==> src/rtl/wb_arbiter2.sv <==
// rtl/wb_arbiter2.sv - two-master round-robin Wishbone classic arbiter with stall watchdog
// Ownership is held for the whole owner cyc; the slave-side mux is driven purely from the registered grant.
module wb_arbiter2 #(
  parameter int AW             = 32,
  parameter int DW             = 32,
  parameter int TIMEOUT_CYCLES = 255,
  parameter int CW             = 8
) (
  input  logic              wb_clk,
  input  logic              wb_rst_n,

  input  logic              m0_cyc_i,
  input  logic              m0_stb_i,
  input  logic              m0_we_i,
  input  logic [AW-1:0]     m0_adr_i,
  input  logic [DW-1:0]     m0_dat_i,
  input  logic [DW/8-1:0]   m0_sel_i,
  output logic [DW-1:0]     m0_dat_o,
  output logic              m0_ack_o,
  output logic              m0_err_o,

  input  logic              m1_cyc_i,
  input  logic              m1_stb_i,
  input  logic              m1_we_i,
  input  logic [AW-1:0]     m1_adr_i,
  input  logic [DW-1:0]     m1_dat_i,
  input  logic [DW/8-1:0]   m1_sel_i,
  output logic [DW-1:0]     m1_dat_o,
  output logic              m1_ack_o,
  output logic              m1_err_o,

  output logic              s_cyc_o,
  output logic              s_stb_o,
  output logic              s_we_o,
  output logic [AW-1:0]     s_adr_o,
  output logic [DW-1:0]     s_dat_o,
  output logic [DW/8-1:0]   s_sel_o,
  input  logic [DW-1:0]     s_dat_i,
  input  logic              s_ack_i,

  output logic [1:0]        grant_o
);

  typedef enum logic [1:0] {IDLE, OWN0, OWN1} state_t;

  localparam bit            WD_EN   = (TIMEOUT_CYCLES != 0);
  localparam logic [CW-1:0] WD_LAST = CW'(WD_EN ? TIMEOUT_CYCLES - 1 : 0);

  state_t        state;
  logic          last_owner;
  logic [CW-1:0] wd_cnt;
  logic          owner_change;
  logic          stalled;
  logic          wd_fire;

  always_ff @(posedge wb_clk or negedge wb_rst_n) begin
    if (!wb_rst_n) begin
      state      <= IDLE;
      grant_o    <= 2'b00;
      last_owner <= 1'b1;
    end else begin
      case (state)
        IDLE: begin
          // On a tie the master that did not own the bus last wins.
          if (m0_cyc_i && (!m1_cyc_i || last_owner)) begin
            state   <= OWN0;
            grant_o <= 2'b01;
          end else if (m1_cyc_i) begin
            state   <= OWN1;
            grant_o <= 2'b10;
          end
        end
        OWN0: begin
          if (!m0_cyc_i) begin
            last_owner <= 1'b0;
            if (m1_cyc_i) begin
              state   <= OWN1;
              grant_o <= 2'b10;
            end else begin
              state   <= IDLE;
              grant_o <= 2'b00;
            end
          end
        end
        OWN1: begin
          if (!m1_cyc_i) begin
            last_owner <= 1'b1;
            if (m0_cyc_i) begin
              state   <= OWN0;
              grant_o <= 2'b01;
            end else begin
              state   <= IDLE;
              grant_o <= 2'b00;
            end
          end
        end
        default: begin
          state   <= IDLE;
          grant_o <= 2'b00;
        end
      endcase
    end
  end

  always_comb begin
    owner_change = 1'b0;
    case (state)
      IDLE:    owner_change = m0_cyc_i | m1_cyc_i;
      OWN0:    owner_change = ~m0_cyc_i;
      OWN1:    owner_change = ~m1_cyc_i;
      default: owner_change = 1'b1;
    endcase
  end

  assign s_cyc_o = (grant_o[0] & m0_cyc_i) | (grant_o[1] & m1_cyc_i);
  assign s_stb_o = (grant_o[0] & m0_stb_i) | (grant_o[1] & m1_stb_i);
  assign s_we_o  = (grant_o[0] & m0_we_i)  | (grant_o[1] & m1_we_i);
  assign s_adr_o = ({AW{grant_o[0]}} & m0_adr_i) | ({AW{grant_o[1]}} & m1_adr_i);
  assign s_dat_o = ({DW{grant_o[0]}} & m0_dat_i) | ({DW{grant_o[1]}} & m1_dat_i);
  assign s_sel_o = ({(DW/8){grant_o[0]}} & m0_sel_i) | ({(DW/8){grant_o[1]}} & m1_sel_i);

  // Ack in the would-be timeout cycle is not a stall, so ack naturally wins over err.
  assign stalled = s_cyc_o & s_stb_o & ~s_ack_i;
  assign wd_fire = WD_EN && stalled && (wd_cnt == WD_LAST);

  always_ff @(posedge wb_clk or negedge wb_rst_n) begin
    if (!wb_rst_n) begin
      wd_cnt <= '0;
    end else if (owner_change || !stalled || wd_fire) begin
      wd_cnt <= '0;
    end else if (wd_cnt != {CW{1'b1}}) begin
      wd_cnt <= wd_cnt + 1'b1;
    end
  end

  assign m0_ack_o = s_ack_i & grant_o[0] & m0_cyc_i;
  assign m1_ack_o = s_ack_i & grant_o[1] & m1_cyc_i;
  assign m0_err_o = wd_fire & grant_o[0];
  assign m1_err_o = wd_fire & grant_o[1];
  assign m0_dat_o = {DW{wb_rst_n}} & s_dat_i;
  assign m1_dat_o = {DW{wb_rst_n}} & s_dat_i;

endmodule

==> config.mk <==
export PLATFORM = asap7
export DESIGN_NAME = wb_arbiter2
export DESIGN_NICKNAME = d
export VERILOG_FILES = /design/src/rtl/wb_arbiter2.sv
export SDC_FILE = /design/constraint.sdc
export NUM_CORES = 1
export LEC_CHECK = 0
export BUFFER_PORTS_ARGS = -buffer_cell BUFx2_ASAP7_75t_R
export CAP_MARGIN = 20
export CORE_UTILIZATION = 32
export CORNER = TC
export DETAILED_ROUTE_END_ITERATION = 10
export PLACE_DENSITY = 0.83
export SYNTH_ARGS = -nofsm -noshare
export SYNTH_HDL_FRONTEND = slang
export SYNTH_SLANG_ARGS = --single-unit
==> constraint.sdc <==
# times in ps, capacitances in fF
create_clock -name wb_clk -period 310 [get_ports wb_clk]
set_input_delay 31 -clock wb_clk [delete_from_list [all_inputs] [get_ports wb_clk]]
set_output_delay 31 -clock wb_clk [all_outputs]
set_load 5 [all_outputs]
* Word-level counts from Yosys, hierarchy flattened
Cells that the tools add are included.
** Cells by class
- Add/subtract/negate cells :: 1
- Equality and inequality tests :: 7
- Mux-type cells :: 13
- Bitwise gates (word level) :: 31
- Reduce and logical (&&, ||, !) cells :: 12
** Operator list (number)
- bitwise AND 32 bit :: 5
- bitwise OR 32 bit :: 2
- 2-to-1 mux 8 bit :: 2
- bitwise AND 1 bit :: 14
- 2-to-1 mux 2 bit :: 5
- adder 8 x 1 -> 8 bit, second input constant :: 1
- bitwise AND 4 bit :: 2
- == test 8 bit, second input constant :: 1
- inequality test 8 bit, second input constant :: 1
- case mux 2 bit (3 select lines) :: 1
- AND reduction 3 bit :: 2
- inequality test 2 bit, second input constant :: 2
- bitwise OR 1 bit :: 4
- bitwise OR 4 bit :: 1
- nonzero test 2 bit :: 2
- logical OR 1 bit :: 3
- 2-to-1 mux 1 bit :: 3
- inequality test 3 bit, second input constant :: 1
- NOT 1 bit :: 3
- case mux 1 bit (3 select lines) :: 1
- == test 2 x 1 -> 1 bit, second input constant :: 1
- == test 2 bit, second input constant :: 1
- logical AND 1 bit :: 2
- zero test 1 bit :: 2
- other kinds (2) :: 2
** Word-level totals
- Flip-flop bits (word level) :: 11
- Bits of input ports :: 177
- Output and inout bits :: 141

* Longest topological paths before layout
- Depth in word-level cells :: 8
- Mapped depth :: 6
- Mapped depth without buffers :: 5

* Least setup slack after synthesis
Ideal clock, no wire load.
- Kind :: register to register
- Start :: register state[1]
- End :: register wd_cnt[6]
- Arrival :: 242.8 ps
- Slack :: 45.7 ps
- Cell stages (with the launch flop) :: 7
- Buffers on the path :: 1
- Period minus slack after synthesis :: 264.3 ps
- Cells stage by stage :: DFFASRHQNx1 > INVx1 > AO22x1 > BUFx2 > AND3x4 > AND4x2 > AO32x1
** On the way
- Word-level cells in the longest chain between the ends :: 8
- Elaborated cells between the ends (all ways) :: 16
- Those cells by class :: eq/ne (2); mux (2); bitwise (6); reduce/logical (6)
** RTL lines
- from (decl) :: RTL line 49 : state_t state;
- from (signal assigned) :: RTL line 58 : state <= IDLE;
- from (signal assigned) :: RTL line 66 : state <= OWN0;
- from (signal assigned) :: RTL line 69 : state <= OWN1;
- bitwise AND 1 bit (*)
- bitwise OR 1 bit (*)
- named net s_cyc_o :: RTL line 32 : output logic s_cyc_o,
- bitwise AND 1 bit (*) (2 in series)
- zero test 1 bit
- logical OR 1 bit :: RTL line 129 : end else if (owner_change || !stalled || wd_fire) begin
- logical OR 1 bit (*) :: RTL line 129
- 2-to-1 mux 8 bit or nonzero test 2 bit (tied branches)
- to (signal assigned) :: RTL line 132 : wd_cnt <= wd_cnt + 1'b1;
- to (decl) :: RTL line 51 : logic [CW-1:0] wd_cnt;
Mark *: on every way through the listed nets, which the timed path passes. The rest lies on a longest branch.
A chain may end at the register's enable or synchronous reset.

==> metrics.md <==
| Metric | Value |
|---|---|
| MaxCap Viol Count | 0 |
| Die area | 123 sq um |
| Routed vias | 3821 |
| Site row count | 33 |
| Sequential share of the synthesized area | 15.8% |
| Layout area overhead | 87.7% |
| Post-DP HPWL | 1.21 mm |
| Buffers on Ports | 317 |
| Fin. Hold Viols | 0 |
| Final wirelength | 1.39 mm |
| CP arrival | 283 ps |
| Yosys reg bits | 11 |
| CP delay by family, top | buffers and inverters |
| Violated checks | negative setup slack |
| Critical Path RT | 279 ps |
| Slew @ Worst Pin | 141 ps |
| Post-route ant nets | 0 |
| Placement Cell Area | 48.5 sq um |
| Path length in cells of the critical path | 4 |
| Fin Setup TNS | -4.90 ps |
| GR peak layer | M2 |
| Fmax | 3190 MHz |
| Antenna Cells | 0 |
| CP Cell Sequence | INVx2 > BUFx6f > AO22x1 > BUFx2 |
| RD Place Congestion | 0.617 |
| CP startpoint | state[1] |
| Global-route wire length before repair | 1.99 mm |
| Tot GR Track Use | 12.8% |
| Global routing usage on M4 | 12.5% |
| Worst clock skew | 2.70 ps |
| Mapped cell area | 26.3 sq um |
| Clock-pin slew on the worst setup and hold paths | 21 ps |
| Crit path kind | flop to output port |
| Initial Utilization | 32.8% |
| Cell count after synthesis | 237 |
| Syn_area_per_cell | 0.111 sq um |
| Lkg Pwr | 41.8 nW |
| Startpoint Class | flop |
| M3 Usage GRT | 20.6% |
| GR Layer Usage M2 | 24.0% |
| Num CTS Buffers | 3 |
| 1st-iter DRT viols | 122 |
| Root buffer cell | BUFx2 |
| First-pass iteration count of the detailed router | 4 |
| Worst flop-to-flop path startpoint | wd_cnt[5] |
| Max FO, Critical Path | 70 |
| Status | complete, but fails checks |
| Core Footprint | 80.4 sq um |
| Share of layout cells above drive strength 1 | 73.8% |
| Slew margin rel. | 55.8% |
| Worst hold path class | primary input to async pin |
| Largest net degree at the start of global routing | 73 |
| Delay of the slowest critical-path stage | 71 ps |
| Number of global-route vias before repair | 3703 |
| Tcrit/Tclk final | 101% |
| Overall Power | 367 uW |
| Clock sinks | 11 |
| Worst vdd rail ir drop | 1.63 mV |
| Number of distinct library cells after synthesis | 23 |
| PwrDens | 7420 mW/mm^2 |
| Post-DR vias/cell | 6.44 |
| DR WL/cell | 2.34 um |
| TritonCTS clock tree | done |
| Number of fillers in the final layout | 444 |
| Tmin final | 314 ps |
| Final Slew Violations | 0 |
| Synth Warn # | 1 |
| Grt total ovfl | 0 |
| Die W | 11.1 um |
| FF-to-FF path depth | 6 |
| RSZ-0062 raised after global routing | true |
| Htree depth | 1 |
| Net count, final | 705 |
| CP bufs+invs | 3 |
| Clk buf depth | 2 |
| Slowest stage cell, crit path | DFFASRHQNx1 |
| Finish-stage setup viols | 3 |
| Crit end category | output port |
| Final design area excluding fillers | 49.4 sq um |
| # DRC | 0 |
| Final WS setup | -3.73 ps |
| IO Count | 318 |
| Worst-skew pair later-pin latency | 40 ps |
| Die Y | 11.1 um |
report_power, final:
group | internal (mW) | switching, mW | total [mW]
Clock | 0.0131 | 0.0138 | 0.0269
Combinational | 0.123 | 0.186 | 0.309
Sequential | 0.0290 | 0.00188 | 0.0309
Total | 0.165 | 0.201 | 0.367
cells in the final DEF (no fill, tap or decap), drive strengths merged, types with 3 or more instances in the layout:
master,Yosys,routed
AND2,38,38
AND3,10,10
AND4,4,4
AO21,5,5
AO22,72,72
BUF,53,333
DFFASRHQN,11,11
INV,14,14
NOR2,3,3
OA21,9,9
OR3,3,3
OR4,4,4
TIEHI,1,11
layout make-up:
type                            instances  area [sq um]  share of cell area (%)
Clock buffer                            4         0.292                   0.590
Timing Repair Buffer                  329          24.3                    49.1
Multi-Input combinational cell        158          17.7                    35.7
Inverter                               14         0.627                    1.27
Tap cell                               66          1.92                    3.89
Sequential cell                        11          4.17                    8.43
Tie cell                               11         0.481                   0.973
state kept, by name (all words and copies together), names as in the netlist:
register    cells
last_owner      1
state           2
wd_cnt          8
what timing repair did:
action	4_1_cts	5_1_grt
resized for setup	1	0
gates cloned	0	0
pin swaps	0	1
hold buffers	0	0
setup buffers	4	3
endpoints found under the setup margin	2	40
cell families (layout without fill, tap and decap cells):
logic type	after synthesis	after routing	share of synthesized area, %
AOI/OAI and AO/OA	92	92	43.8
xor gates and xnor gates	1	1	0.609
buffers and inverters	67	347	17.0
DFF	11	11	15.8
other	1	11	0.166
and+or+nand+nor	65	65	22.6
per-stage QoR:
| stage | setup WS [ps] | instances | utilization [%] | hold slack (ps) |
|---|---|---|---|---|
| after global placement | 39.7 | 582 | 60.4 | 56.1 |
| after detailed placement | 38.5 | 582 | 60.4 | 57.2 |
| after global routing | -2.24 | 593 | 61.5 | 10.3 |
| final | -3.73 | 593 | 61.5 | 9.14 |
| after CTS | 3.05 | 590 | 61.2 | 10.0 |
| after floorplan | 45.7 | 247 | - | 4.33 |
cells in the mapped netlist, drive strengths merged:
library cell	count	area, sq um
OR2	2	0.175
OAI21	2	0.233
AO22	72	9.45
BUF	53	3.86
NOR2	3	0.262
INV	14	0.612
OR4	4	0.423
AND3	10	0.991
OA21	9	0.919
DFFASRHQN	11	4.17
AND4	4	0.437
TIEHI	1	0.0437
AND2	38	3.32
AO32	2	0.233
AO21	5	0.437
OR3	3	0.262
XOR2	1	0.160
NAND2	1	0.0875
AOI21	1	0.117
OA22	1	0.146
worst reg2reg max path, stage delays in order, from the launching register on:
cell         delay [ps]
DFFASRHQNx1          64
BUFx3                27
OR4x1                39
OR3x1                41
NOR2x1               25
OA21x2               28
AO22x1               24
final timing paths:
check	end	slack [ps]
max in group asynchronous	last_owner	238
min reg2reg	last_owner	81
max reg2reg	wd_cnt[5]	47
min	state[0]	9
min in group wb_clk	state[0]	14
max	s_dat_o[5]	-4
layer usage:
layer	vias to the layer above	routed length [um]	share of wire, %
M7	-	0	0
M6	0	0	0
M5	0	150	11
M4	157	339	24
M3	473	500	36
M2	1782	395	29
M1	1409	-	-
No activity file was read; power rests on OpenSTA's default activity.
